<file path="src/rtl/mem_port_arbiter_pkg.sv">
// Shared constants and types for the fetch/LSU memory port arbiter.
// The memory geometry and the LSU streak limit are defined here.
package mem_port_arbiter_pkg;

    localparam int MEM_WORDS     = 512;
    localparam int ADDR_W        = 9;
    localparam int MAX_LS_STREAK = 4;
    localparam int MEM_BYTES     = 2048;
    localparam int STREAK_W      = $clog2(MAX_LS_STREAK + 1);

    typedef enum logic [2:0] {
        OWN_NONE   = 3'd0,
        OWN_IF     = 3'd1,
        OWN_IF_ERR = 3'd2,
        OWN_LS_RD  = 3'd3,
        OWN_LS_WR  = 3'd4,
        OWN_LS_ERR = 3'd5
    } arb_owner_e;

    // A byte address maps onto the macro only below MEM_BYTES.
    function automatic logic addr_in_range(input logic [31:0] addr);
        return addr < 32'(MEM_BYTES);
    endfunction

endpackage

</file>
<file path="src/rtl/mem_port_arbiter_if.sv">
// Bundle of fetch, LSU and memory-macro signals around the arbiter.
// Handshake: a requester holds req and its attributes until gnt; the one-cycle response arrives as rvld with rdata/err, both zero when rvld is low.
interface mem_port_arbiter_if;

    logic        i_if_req;
    logic [31:0] i_if_addr;
    logic        o_if_gnt;
    logic        o_if_rvld;
    logic [31:0] o_if_rdata;
    logic        o_if_err;

    logic        i_ls_req;
    logic        i_ls_wren;
    logic [31:0] i_ls_addr;
    logic [3:0]  i_ls_bmask;
    logic [31:0] i_ls_wdata;
    logic        o_ls_gnt;
    logic        o_ls_rvld;
    logic [31:0] o_ls_rdata;
    logic        o_ls_err;

    logic                                     o_mem_cs;
    logic                                     o_mem_wren;
    logic [mem_port_arbiter_pkg::ADDR_W-1:0] o_mem_addr;
    logic [3:0]                               o_mem_bmask;
    logic [31:0]                              o_mem_wdata;
    logic [31:0]                              i_mem_rdata;

    modport slave (
        input  i_if_req, i_if_addr,
        output o_if_gnt, o_if_rvld, o_if_rdata, o_if_err,
        input  i_ls_req, i_ls_wren, i_ls_addr, i_ls_bmask, i_ls_wdata,
        output o_ls_gnt, o_ls_rvld, o_ls_rdata, o_ls_err,
        output o_mem_cs, o_mem_wren, o_mem_addr, o_mem_bmask, o_mem_wdata,
        input  i_mem_rdata
    );

    modport master (
        output i_if_req, i_if_addr,
        input  o_if_gnt, o_if_rvld, o_if_rdata, o_if_err,
        output i_ls_req, i_ls_wren, i_ls_addr, i_ls_bmask, i_ls_wdata,
        input  o_ls_gnt, o_ls_rvld, o_ls_rdata, o_ls_err,
        input  o_mem_cs, o_mem_wren, o_mem_addr, o_mem_bmask, o_mem_wdata,
        output i_mem_rdata
    );

endinterface

</file>
<file path="src/rtl/mem_port_arbiter_prio.sv">
// Grant selection between fetch and LSU with an anti-starvation streak counter.
// LSU wins collisions unless it has already taken MAX_LS_STREAK grants in a row over a waiting fetch.
module mem_arb_prio
    import mem_port_arbiter_pkg::*;
(
    input  logic                i_clk,
    input  logic                i_rst_n,
    input  logic                i_if_req,
    input  logic                i_ls_req,
    output logic                o_if_gnt,
    output logic                o_ls_gnt,
    output logic [STREAK_W-1:0] o_streak
);

    logic [STREAK_W-1:0] streak_q;
    logic [STREAK_W-1:0] streak_d;
    logic                force_if;

    always_ff @(posedge i_clk or negedge i_rst_n) begin
        if (!i_rst_n) begin
            streak_q <= '0;
        end else begin
            streak_q <= streak_d;
        end
    end

    // Grants are held low while reset is asserted so no request leaks through.
    always_comb begin
        force_if = i_if_req && (streak_q == STREAK_W'(MAX_LS_STREAK));
        o_ls_gnt = i_rst_n && i_ls_req && !force_if;
        o_if_gnt = i_rst_n && i_if_req && !o_ls_gnt;
        streak_d = streak_q;
        if (!i_if_req || o_if_gnt) begin
            streak_d = '0;
        end else if (o_ls_gnt && (streak_q != STREAK_W'(MAX_LS_STREAK))) begin
            streak_d = streak_q + STREAK_W'(1);
        end
    end

    assign o_streak = streak_q;

endmodule

</file>
<file path="src/rtl/mem_port_arbiter.sv">
// Shares one single-port 2 KiB memory between instruction fetch and the LSU.
// Drives the macro in the grant cycle and steers the next-cycle read data to the owner.
module mem_port_arbiter
    import mem_port_arbiter_pkg::*;
(
    input  logic                  i_clk,
    input  logic                  i_rst_n,
    mem_port_arbiter_if.slave     bus,
    output arb_owner_e            o_dbg_owner,
    output logic [STREAK_W-1:0]   o_dbg_streak
);

    logic              if_gnt;
    logic              ls_gnt;
    logic              if_in;
    logic              ls_in;
    logic              mem_cs;
    logic              mem_wren;
    logic [ADDR_W-1:0] mem_addr;
    logic [3:0]        mem_bmask;
    logic [31:0]       mem_wdata;
    arb_owner_e        owner_q;
    arb_owner_e        owner_d;

    mem_arb_prio u_prio (
        .i_clk    (i_clk),
        .i_rst_n  (i_rst_n),
        .i_if_req (bus.i_if_req),
        .i_ls_req (bus.i_ls_req),
        .o_if_gnt (if_gnt),
        .o_ls_gnt (ls_gnt),
        .o_streak (o_dbg_streak)
    );

    // Out-of-range requests are granted but never reach the macro.
    always_comb begin
        if_in     = addr_in_range(bus.i_if_addr);
        ls_in     = addr_in_range(bus.i_ls_addr);
        mem_cs    = 1'b0;
        mem_wren  = 1'b0;
        mem_addr  = '0;
        mem_bmask = '0;
        mem_wdata = '0;
        owner_d   = OWN_NONE;
        if (ls_gnt) begin
            if (ls_in) begin
                mem_cs   = 1'b1;
                mem_addr = bus.i_ls_addr[ADDR_W+1:2];
                if (bus.i_ls_wren) begin
                    mem_wren  = 1'b1;
                    mem_bmask = bus.i_ls_bmask;
                    mem_wdata = bus.i_ls_wdata;
                    owner_d   = OWN_LS_WR;
                end else begin
                    owner_d = OWN_LS_RD;
                end
            end else begin
                owner_d = OWN_LS_ERR;
            end
        end else if (if_gnt) begin
            if (if_in) begin
                mem_cs   = 1'b1;
                mem_addr = bus.i_if_addr[ADDR_W+1:2];
                owner_d  = OWN_IF;
            end else begin
                owner_d = OWN_IF_ERR;
            end
        end
    end

    always_ff @(posedge i_clk or negedge i_rst_n) begin
        if (!i_rst_n) begin
            owner_q <= OWN_NONE;
        end else begin
            owner_q <= owner_d;
        end
    end

    always_comb begin
        bus.o_if_rvld  = (owner_q == OWN_IF) || (owner_q == OWN_IF_ERR);
        bus.o_if_err   = (owner_q == OWN_IF_ERR);
        bus.o_if_rdata = (owner_q == OWN_IF) ? bus.i_mem_rdata : 32'h0;
        bus.o_ls_rvld  = (owner_q == OWN_LS_RD) || (owner_q == OWN_LS_WR) ||
                         (owner_q == OWN_LS_ERR);
        bus.o_ls_err   = (owner_q == OWN_LS_ERR);
        bus.o_ls_rdata = (owner_q == OWN_LS_RD) ? bus.i_mem_rdata : 32'h0;
    end

    assign bus.o_if_gnt    = if_gnt;
    assign bus.o_ls_gnt    = ls_gnt;
    assign bus.o_mem_cs    = mem_cs;
    assign bus.o_mem_wren  = mem_wren;
    assign bus.o_mem_addr  = mem_addr;
    assign bus.o_mem_bmask = mem_bmask;
    assign bus.o_mem_wdata = mem_wdata;
    assign o_dbg_owner     = owner_q;

endmodule

</file>
<file path="src/flat_wrapper.sv">
// flat-port wrapper written by rule: the top's interface ports become plain ports
module mem_port_arbiter_flat import mem_port_arbiter_pkg::*;
  (i_clk, i_rst_n, o_dbg_owner, o_dbg_streak, bus_i_if_req, bus_i_if_addr, bus_o_if_gnt, bus_o_if_rvld, bus_o_if_rdata, bus_o_if_err, bus_i_ls_req, bus_i_ls_wren, bus_i_ls_addr, bus_i_ls_bmask, bus_i_ls_wdata, bus_o_ls_gnt, bus_o_ls_rvld, bus_o_ls_rdata, bus_o_ls_err, bus_o_mem_cs, bus_o_mem_wren, bus_o_mem_addr, bus_o_mem_bmask, bus_o_mem_wdata, bus_i_mem_rdata);
  mem_port_arbiter_if bus_i ();
  input  logic i_clk;
  input  logic i_rst_n;
  output arb_owner_e o_dbg_owner;
  output logic [STREAK_W-1:0] o_dbg_streak;
  input wire logic [$bits(bus_i.i_if_req)-1:0] bus_i_if_req;
  input wire logic [$bits(bus_i.i_if_addr)-1:0] bus_i_if_addr;
  output wire logic [$bits(bus_i.o_if_gnt)-1:0] bus_o_if_gnt;
  output wire logic [$bits(bus_i.o_if_rvld)-1:0] bus_o_if_rvld;
  output wire logic [$bits(bus_i.o_if_rdata)-1:0] bus_o_if_rdata;
  output wire logic [$bits(bus_i.o_if_err)-1:0] bus_o_if_err;
  input wire logic [$bits(bus_i.i_ls_req)-1:0] bus_i_ls_req;
  input wire logic [$bits(bus_i.i_ls_wren)-1:0] bus_i_ls_wren;
  input wire logic [$bits(bus_i.i_ls_addr)-1:0] bus_i_ls_addr;
  input wire logic [$bits(bus_i.i_ls_bmask)-1:0] bus_i_ls_bmask;
  input wire logic [$bits(bus_i.i_ls_wdata)-1:0] bus_i_ls_wdata;
  output wire logic [$bits(bus_i.o_ls_gnt)-1:0] bus_o_ls_gnt;
  output wire logic [$bits(bus_i.o_ls_rvld)-1:0] bus_o_ls_rvld;
  output wire logic [$bits(bus_i.o_ls_rdata)-1:0] bus_o_ls_rdata;
  output wire logic [$bits(bus_i.o_ls_err)-1:0] bus_o_ls_err;
  output wire logic [$bits(bus_i.o_mem_cs)-1:0] bus_o_mem_cs;
  output wire logic [$bits(bus_i.o_mem_wren)-1:0] bus_o_mem_wren;
  output wire logic [$bits(bus_i.o_mem_addr)-1:0] bus_o_mem_addr;
  output wire logic [$bits(bus_i.o_mem_bmask)-1:0] bus_o_mem_bmask;
  output wire logic [$bits(bus_i.o_mem_wdata)-1:0] bus_o_mem_wdata;
  input wire logic [$bits(bus_i.i_mem_rdata)-1:0] bus_i_mem_rdata;
  assign bus_i.i_if_req = bus_i_if_req;
  assign bus_i.i_if_addr = bus_i_if_addr;
  assign bus_o_if_gnt = bus_i.o_if_gnt;
  assign bus_o_if_rvld = bus_i.o_if_rvld;
  assign bus_o_if_rdata = bus_i.o_if_rdata;
  assign bus_o_if_err = bus_i.o_if_err;
  assign bus_i.i_ls_req = bus_i_ls_req;
  assign bus_i.i_ls_wren = bus_i_ls_wren;
  assign bus_i.i_ls_addr = bus_i_ls_addr;
  assign bus_i.i_ls_bmask = bus_i_ls_bmask;
  assign bus_i.i_ls_wdata = bus_i_ls_wdata;
  assign bus_o_ls_gnt = bus_i.o_ls_gnt;
  assign bus_o_ls_rvld = bus_i.o_ls_rvld;
  assign bus_o_ls_rdata = bus_i.o_ls_rdata;
  assign bus_o_ls_err = bus_i.o_ls_err;
  assign bus_o_mem_cs = bus_i.o_mem_cs;
  assign bus_o_mem_wren = bus_i.o_mem_wren;
  assign bus_o_mem_addr = bus_i.o_mem_addr;
  assign bus_o_mem_bmask = bus_i.o_mem_bmask;
  assign bus_o_mem_wdata = bus_i.o_mem_wdata;
  assign bus_i.i_mem_rdata = bus_i_mem_rdata;
  mem_port_arbiter u_core (.i_clk(i_clk), .i_rst_n(i_rst_n), .bus(bus_i), .o_dbg_owner(o_dbg_owner), .o_dbg_streak(o_dbg_streak));
endmodule
</file>
<file path="config.mk">
export PLATFORM = ihp-sg13g2
export DESIGN_NAME = mem_port_arbiter_flat
export DESIGN_NICKNAME = d
export VERILOG_FILES = /design/src/rtl/mem_port_arbiter_pkg.sv /design/src/rtl/mem_port_arbiter_if.sv /design/src/rtl/mem_port_arbiter_prio.sv /design/src/rtl/mem_port_arbiter.sv /design/src/flat_wrapper.sv
export SDC_FILE = /design/constraint.sdc
export NUM_CORES = 1
export LEC_CHECK = 0
export BUFFER_PORTS_ARGS = -buffer_cell sg13g2_buf_2
export CAP_MARGIN = 20
export CELL_PAD_IN_SITES_DETAIL_PLACEMENT = 1
export CELL_PAD_IN_SITES_GLOBAL_PLACEMENT = 1
export CORE_MARGIN = 20
export CORE_UTILIZATION = 18
export DETAILED_ROUTE_END_ITERATION = 8
export PLACE_DENSITY_LB_ADDON = 0.25
export SKIP_CTS_REPAIR_TIMING = 1
export SLEW_MARGIN = 20
export SYNTH_ARGS = -nofsm -noshare
export SYNTH_HDL_FRONTEND = slang
export SYNTH_HIERARCHICAL = 1
export SYNTH_SLANG_ARGS = --single-unit
</file>
<file path="constraint.sdc">
create_clock -name i_clk -period 2.6 [get_ports i_clk]
set_input_delay 0.39 -clock i_clk [delete_from_list [all_inputs] [get_ports i_clk]]
set_output_delay 0.39 -clock i_clk [all_outputs]
set_load 0.005 [all_outputs]
</file>
==> results of run 1 <==
## worst min-delay path by stage
stage                                         start                        end  slack [ps]  depth (start not counted)
final                     u_core/u_prio/o_streak[2]  u_core/u_prio/o_streak[2]         350                          2
after global routing      u_core/u_prio/o_streak[2]  u_core/u_prio/o_streak[2]         400                          2
after CTS                 u_core/u_prio/o_streak[2]  u_core/u_prio/o_streak[2]         350                          2
after detailed placement  u_core/u_prio/o_streak[2]  u_core/u_prio/o_streak[2]         340                          2
after global placement    u_core/u_prio/o_streak[2]  u_core/u_prio/o_streak[2]         330                          2
after floorplan           u_core/u_prio/o_streak[2]  u_core/u_prio/o_streak[2]         320                          2
## flip-flops by register name, indices dropped and copies added (netlist names)
register	count
u_core/o_dbg_owner	3
u_core/u_prio/o_streak	3
## synthesized netlist by cell type
master and count:
nor2_1 3, or2_1 1, a21oi_1 6, nor3_1 3, nor4_2 1, o21ai_1 6, dfrbpq_1 6, or4_1 1
nand3_1 3, a21o_1 10, inv_1 14, a22oi_1 1, nand2_1 4, nor2b_1 10, nand4_1 2, nand2b_1 3
or3_1 1, and2_1 112, buf_8 3, buf_2 1, buf_1 13, nor2b_2 1, nor4_1 17
## power by group through the flow
stage	logic, µW	registers [µW]	clock network, µW
floorplan	30.9	132	0
global route	143	131	69.7
detailed placement	132	132	0
global placement	129	131	0
finish	131	130	63.6
CTS	132	130	63.5
## layer usage
metal,share of wire [%],GRT usage [%]
Metal2,52,19.0
Metal3,47,13.2
Metal4,0.47,0
Metal5,0,0
## layout make-up
| type | instances | area share [%] |
|---|---|---|
| repair buffers | 278 | 53.3 |
| clock buffers | 3 | 0.935 |
| flip-flops and latches | 6 | 6.31 |
| multi-input cells | 185 | 37.9 |
| inverters | 14 | 1.64 |
## per-stage QoR
stage,std cells,setup slack (ps)
after floorplan,222,1050
after global placement,483,594
after detailed placement,483,559
after CTS,486,556
after global routing,486,405
final,486,553
## worst register-to-register path: cells and delay by family (launching register included)
kind	cells	stage delay, ps
AND/OR/NAND/NOR	4	610
AO/OA/AOI/OAI	2	270
flip-flops	1	220
## kinds of logic (layout without fill, tap and decap cells)
family	after synthesis	in the layout	share of synthesized area, %
buffers and inverters	31	295	10.8
and+or+nand+nor	162	162	65.7
AOI/OAI and AO/OA	23	23	10.7
DFF	6	6	12.7
==> impl_metrics.json, run 1 <==
{
  "run_status": "complete, no violations",
  "power_frac_comb_pct": 40.4,
  "yosysSeqAreaShare_pct": 12.7,
  "min_path_type": "reg2reg",
  "crit_chain": "buf_2 -> nor4_1 -> nand4_1 -> buf_1 -> nor4_1 -> a21o_1 -> buf_2",
  "layout_common_cells": "buf_2, and2_1, buf_1, nor4_1, inv_1",
  "yosysTopAreaCellShare_pct": 44.0,
  "critPathSlowestCell": "nand4_1",
  "switching_share_pct": 22.9,
  "setup_viol_count_final": 0,
  "r2r-start": "u_core/u_prio/o_streak[2]",
  "path_clk_slew_ps": 30,
  "wl_per_cell_um": 30.2,
  "cts_tree": "built",
  "p_int_uw": 250,
  "critPathCapture": "bus_o_mem_addr[6]",
  "setup_tns_ps": 0,
  "drv_slew": 0,
  "drc": 0,
  "rrSetupSlack_ps": 1400,
  "finalCritPeriodShare_pct": 78.7,
  "multi_input_area_um2": 1760,
  "cp_num_cells": 7,
  "max_freq_mhz": 489,
  "hold_violations": 0,
  "period_needed_ps": 2050,
  "yosysWarnings": 5,
  "antenna_found_initial": 0,
  "mostFrequentLayoutCell": "buf_2",
  "io_buffers": 255,
  "design.core.area_um2": 12400,
  "r2r_end": "u_core/o_dbg_owner[0]",
  "leakage_uw": 0.457,
  "wl_um": 14700,
  "vias_per_cell": 4.75,
  "ir_worst_vdd_mv": 0.329,
  "clock_latency_ps": 160,
  "drt_iter0_markers": 82,
  "dieHeight_um": 153,
  "fillers": 1043,
  "cellPowerDensity_nw_per_um2": 69.9,
  "cts_buffer_depth": 2,
  "critPathMaxStageDelay_ps": 420,
  "syn_inst": 222,
  "io_pins": 260,
  "wl_metal4_um": 69,
  "metal3_length_um": 6970,
  "dr.pass1.iters": 4,
  "grt_pass1_wl_um": 20100,
  "drive_gt1_share_pct": 53.5,
  "initial_core_util_pct": 18.7,
  "synth_area_leaders": "and2_1, dfrbpq_1, nor4_1",
  "root_buffer": "buf_4",
  "cp-startpoint": "bus_i_if_addr[22]",
  "gp_congestion": 0.645,
  "yosys.cell_types.count": 23,
  "worst_pin_slew_ps": 415,
  "ant_nets": 0,
  "worstPathRequired_ps": 2210,
  "area.sequential_um2": 294,
  "avgSynthCellArea_um2": 10.4,
  "cp.buffers_inverters": 3,
  "reg2reg_depth": 6,
  "critical_path_class": "in2out",
  "htreeDepth": 1,
  "rsz0062_at_grt": "false",
  "crit_path_end_kind": "output port",
  "die_area_um2": 23500,
  "skew_ps": 3.02,
  "max-slew-margin-rel_pct": 83.5,
  "holdWs_ps": 348,
  "track_usage_pct": 7.87,
  "numCtsBuffers": 3,
  "hpwl_um": 13600,
  "crit_arrival_ps": 1660,
  "start_kind": "input port",
  "placed_area_um2": 4610,
  "placementRows": 29,
  "power_frac_clock_pct": 19.5,
  "max-cap-violations": 0,
  "dr_total_vias": 2308,
  "final_util_pct": 37.7,
  "nWellTaps": 0,
  "p_sw_uw": 74.6,
  "nNetsFinal": 625,
  "grt_max_degree": 9,
  "syn_nets": 359,
  "power_frac_seq_pct": 40.1,
  "worstPathMaxFanout": 7,
  "grt_pass1_vias": 2431,
  "overflow": 0,
  "critPathTopFamily": "simple AND/OR/NAND/NOR gates",
  "synth_top_area_cell": "and2_1",
  "areaGrowthSynthToFinish_pct": 102,
  "synth_seq_cells": 6,
  "dieWidth_um": 153,
  "cts.sinks": 6,
  "netlist_area_um2": 2310,
  "fanout_violations": 0,
  "power_uw": 325,
  "diodes": 0,
  "finish.instance_area_um2": 4660,
  "wirelength_metal2_um": 7640
}
(Power assumes the default switching activity.)
==> inputs of run 2 (changes only) <==
--- a/config.mk
+++ b/config.mk
@@ -10,7 +10,7 @@
 export CELL_PAD_IN_SITES_DETAIL_PLACEMENT = 1
 export CELL_PAD_IN_SITES_GLOBAL_PLACEMENT = 1
 export CORE_MARGIN = 20
-export CORE_UTILIZATION = 18
+export CORE_UTILIZATION = 17
 export DETAILED_ROUTE_END_ITERATION = 8
 export PLACE_DENSITY_LB_ADDON = 0.25
 export SKIP_CTS_REPAIR_TIMING = 1
==> constraint.sdc (replaced) <==
create_clock -name i_clk -period 2 [get_ports i_clk]
set_input_delay 0.3 -clock i_clk [delete_from_list [all_inputs] [get_ports i_clk]]
set_output_delay 0.3 -clock i_clk [all_outputs]
set_load 0.005 [all_outputs]
==> run 2 against run 1 <==
Against the previous run:
- clock power increased by 26%
- critical path depth increased by 5
- first-iteration DRC count decreased by 22%
- via count increased by 1.1%
- core utilization decreased by 1.6 points
- global-route usage decreased by 0.77 points
- cell count increased by 2.3%
- critical endpoint is now bus_o_mem_wdata[4]
- largest cell class unchanged
- highest routed layer unchanged
==> impl_metrics.json, run 2 (synthesis gave the netlist of run 1 again) <==
{
  "setup_tns_ps": 0,
  "fillers": 1105,
  "worst_pin_slew_ps": 283,
  "path_clk_slew_ps": 30,
  "max-slew-margin-rel_pct": 88.7,
  "dp_slack_ps": 95.3,
  "nWellTaps": 0,
  "htreeDepth": 1,
  "areaGrowthSynthToFinish_pct": 106,
  "dieWidth_um": 157,
  "io_buffers": 255,
  "worstPathRequired_ps": 1700,
  "cp-startpoint": "bus_i_ls_addr[27]",
  "max_freq_mhz": 548,
  "max-cap-violations": 0,
  "drive_gt1_share_pct": 53.3,
  "ant_nets": 0,
  "clock_latency_ps": 160,
  "critical_path_class": "in2out",
  "cellPowerDensity_nw_per_um2": 88.3,
  "top_usage_layer": "Metal2",
  "diodes": 0,
  "gp_congestion": 0.620,
  "initial_core_util_pct": 17.5,
  "wl_per_cell_um": 28.9,
  "r2r-start": "u_core/u_prio/o_streak[2]",
  "metal3_length_um": 6960,
  "grt_util_metal2_pct": 17.0,
  "design.core.area_um2": 13200,
  "grt_use_metal4_pct": 0,
  "wl_metal4_um": 35,
  "cts_buffer_depth": 2,
  "antenna_found_initial": 0,
  "crit_path_end_kind": "output port",
  "nNetsFinal": 636,
  "root_buffer": "buf_4",
  "cts.sinks": 6,
  "numCtsBuffers": 3,
  "rrSetupSlack_ps": 730,
  "io_pins": 260,
  "leakage_uw": 0.502,
  "grt_max_degree": 9,
  "overflow": 0,
  "run_status": "complete, no violations",
  "ir_worst_vdd_mv": 0.277,
  "hpwl_um": 13200,
  "finish.instance_area_um2": 4750,
  "vias_per_cell": 4.70,
  "placementRows": 30,
  "placed_area_um2": 4620,
  "power_uw": 419,
  "wl_um": 14300,
  "wirelength_metal2_um": 7350,
  "hold_violations": 0,
  "track_usage_pct": 7.11,
  "worstPathMaxFanout": 4,
  "setup_viol_count_final": 0,
  "dieHeight_um": 157,
  "cts_tree": "built",
  "grt_pass1_wl_um": 19000,
  "drt_iter0_markers": 64,
  "grt_use_metal3_pct": 12.0,
  "mostFrequentLayoutCell": "buf_2",
  "rsz0062_at_grt": "false",
  "grt_pass1_vias": 2444,
  "drc": 0,
  "start_kind": "input port",
  "min_path_type": "in2reg",
  "hp-start": "bus_i_if_req",
  "fanout_violations": 0,
  "drv_slew": 0,
  "dr_total_vias": 2334,
  "die_area_um2": 24500,
  "crit_arrival_ps": 1530,
  "dr.pass1.iters": 4,
  "finalWorstSetupSlack_ps": 175,
  "layout_common_cells": "buf_2, and2_1, buf_1, nor4_1, inv_1",
  "period_needed_ps": 1830,
  "skew_ps": 2.18,
  "finalCritPeriodShare_pct": 91.3
}
-- run 2: per-layer routing --
metal / vias to the layer above / part of all wire [%]
Metal3: 8 / 49
Metal1: 1268 / -
Metal2: 1058 / 51
Metal5: - / 0
Metal4: 0 / 0.24
-- run 2: area by class of cell --
| cell class | count | area, µm² | area share (%) |
|---|---|---|---|
| multi-input cells | 185 | 1760 | 37.2 |
| clock buffers | 3 | 43.5 | 0.917 |
| flip-flops and latches | 6 | 296 | 6.23 |
| inverters | 14 | 78.0 | 1.64 |
| repair buffers | 289 | 2570 | 54.1 |
-- run 2: final timing paths --
kind,end,cells past startpoint
worst min-delay path,u_core/u_prio/o_streak[2],3
worst max-delay path,bus_o_mem_wdata[4],12
worst max register to register,u_core/o_dbg_owner[0],7
worst min register to register,u_core/u_prio/o_streak[2],2
max in group asynchronous,u_core/o_dbg_owner[2],2
min in group asynchronous,u_core/u_prio/o_streak[2],1
-- run 2: worst max-delay path: stages --
cell,delay [ps]
buf_2,60
nor4_1,180
nand3_1,200
nor4_2,200
buf_1,120
buf_1,60
buf_1,60
buf_1,60
buf_1,60
buf_1,70
and2_1,90
buf_2,80
-- run 2: power breakdown --
group / total, µW / internal, µW / switching [µW]
Clock: 80.0 / 54.5 / 25.1
Sequential: 170 / 167 / 2.52
Combinational: 170 / 104 / 65.3
Total: 419 / 326 / 92.9
-- run 2: through the flow --
step	instances	hold WS, ps	util [%]
after floorplan	222	316	-
after CTS	487	317	35.4
after global placement	483	341	35.1
after detailed placement	484	342	35.1
final	497	320	36.0
after global routing	497	321	36.0
==> inputs of run 3 (changes only) <==
--- a/config.mk
+++ b/config.mk
@@ -9,7 +9,6 @@
 export CAP_MARGIN = 20
 export CELL_PAD_IN_SITES_DETAIL_PLACEMENT = 1
 export CELL_PAD_IN_SITES_GLOBAL_PLACEMENT = 1
-export CORE_MARGIN = 20
 export CORE_UTILIZATION = 17
 export DETAILED_ROUTE_END_ITERATION = 8
 export PLACE_DENSITY_LB_ADDON = 0.25
@@ -19,3 +18,4 @@
 export SYNTH_HDL_FRONTEND = slang
 export SYNTH_HIERARCHICAL = 1
 export SYNTH_SLANG_ARGS = --single-unit
+export TNS_END_PERCENT = 30
==> run 3 against run 2 <==
Against the previous run:
- clock-buffer cell count stayed put
- die area decreased by 6.3%
- total power increased by 0.53%
- clock skew is 0.86 ps higher
- non-clock buffer count shrank 10
- critical path depth decreased by 3
- sequential power barely moved
- register-to-register slack lost 20 ps
- largest power group is now combinational cells
- highest routed layer unchanged
==> impl_metrics.json, run 3 (synthesis gave the netlist of run 1 again) <==
{
  "setup_viol_count_final": 0,
  "skew_ps": 3.03,
  "critical_path_class": "reg2out",
  "crit_chain": "nor2b_2 -> nor2b_1 -> a21oi_1 -> inv_1 -> nor4_2 -> buf_2 -> buf_1 -> and2_1 -> buf_2",
  "critPathMaxStageDelay_ps": 250,
  "cts_tree": "built",
  "hold_violations": 0,
  "overflow": 0,
  "layout_common_cells": "buf_2, and2_1, buf_1, nor4_1, inv_1",
  "drc": 0,
  "drive_gt1_share_pct": 53.8,
  "reg2reg_depth": 7,
  "design.core.area_um2": 13200,
  "vias_per_cell": 4.70,
  "worstPathRequired_ps": 1700,
  "r2r-start": "u_core/u_prio/o_streak[2]",
  "htreeDepth": 1,
  "cts_buffer_depth": 2,
  "mostFrequentLayoutCell": "buf_2",
  "cp_common_cell": "buf_2",
  "leakage_uw": 0.512,
  "io_pins": 260,
  "areaGrowthSynthToFinish_pct": 102,
  "critPathSlowestCell": "dfrbpq_1",
  "gp_congestion": 0.612,
  "antenna_found_initial": 0,
  "dr_total_vias": 2287,
  "critPathCapture": "bus_o_mem_wdata[24]",
  "dieHeight_um": 152,
  "ir_worst_vdd_mv": 0.308,
  "finalCritPeriodShare_pct": 87.9,
  "cts.sinks": 6,
  "die_area_um2": 23000,
  "drt_iter0_markers": 75,
  "clock_latency_ps": 160,
  "max_freq_mhz": 569,
  "crit_arrival_ps": 1460,
  "placed_cells_incl_taps": 484,
  "io_buffers": 255,
  "cellPowerDensity_nw_per_um2": 90.3,
  "drv_slew": 0,
  "fanout_violations": 0,
  "wl_um": 14000,
  "area.sequential_um2": 294,
  "numCtsBuffers": 3,
  "ant_nets": 0,
  "diodes": 0,
  "track_usage_pct": 7.74,
  "max-cap-violations": 0,
  "final_cells": 487,
  "worstPathMaxFanout": 8,
  "rsz0062_at_grt": "false",
  "power_uw": 421,
  "nNetsFinal": 626,
  "grt_pass1_wl_um": 19900,
  "grt_max_degree": 9,
  "run_status": "complete, no violations",
  "period_needed_ps": 1760,
  "initial_core_util_pct": 17.5,
  "cp-startpoint": "u_core/u_prio/o_streak[1]",
  "r2r_end": "u_core/o_dbg_owner[0]",
  "min_path_type": "in2reg",
  "rrSetupSlack_ps": 710,
  "fillers": 1084,
  "hpwl_um": 12900,
  "dieWidth_um": 152,
  "path_clk_slew_ps": 30,
  "max-slew-margin-rel_pct": 88.9,
  "grt_pass1_vias": 2474,
  "multi_input_area_um2": 1760,
  "setup_tns_ps": 0,
  "dr.pass1.iters": 4,
  "root_buffer": "buf_4",
  "placementRows": 30,
  "final_util_pct": 35.4,
  "start_kind": "register",
  "worst_pin_slew_ps": 279,
  "crit_path_end_kind": "output port",
  "wl_per_cell_um": 28.8,
  "holdWs_ps": 323,
  "nWellTaps": 0
}
==> run 3: power breakdown <==
group          internal [µW]  switching (µW)
clock                   54.5            26.0
sequential               167            2.71
combinational            104            66.7
==> run 3: worst min path at each step <==
stage,slack [ps],cells after the start,startpoint,endpoint
after CTS,320,3,bus_i_if_req,u_core/u_prio/o_streak[2]
after global routing,330,3,bus_i_if_req,u_core/u_prio/o_streak[2]
final,320,3,bus_i_if_req,u_core/u_prio/o_streak[2]
after global placement,340,2,u_core/u_prio/o_streak[2],u_core/u_prio/o_streak[2]
after detailed placement,340,2,u_core/u_prio/o_streak[2],u_core/u_prio/o_streak[2]
after floorplan,320,2,u_core/u_prio/o_streak[2],u_core/u_prio/o_streak[2]
==> run 3: area by class of cell <==
type                            instances  area share (%)
Timing Repair Buffer                  279            53.4
Multi-Input combinational cell        185            37.8
Sequential cell                         6            6.30
Inverter                               14            1.63
Clock buffer                            3           0.933
==> run 3: worst max-delay path: cells and delay by family (launching register included) <==
family / cells / cell delay [ps]
flip-flops: 1 / 250
AND/OR/NAND/NOR: 4 / 440
AO/OA/AOI/OAI: 1 / 110
buffers and inverters: 4 / 490
==> run 3: layer usage <==
| layer | global-route usage (%) | part of all wire, % | routed length (µm) |
|---|---|---|---|
| Metal2 | 19.1 | 53 | 7440 |
| Metal3 | 12.6 | 47 | 6580 |
| Metal4 | 0 | 0.16 | 22 |
| Metal5 | 0 | 0 | 0 |
==> run 3: stage by stage <==
step / setup WS (ps) / area, µm²
5_1_grt: 32.4 / 4670
3_5_place_dp: 169 / 4620
3_3_place_gp: 234 / 4620
2_1_floorplan: 613 / 2310
4_1_cts: 102 / 4660
6_report: 241 / 4670
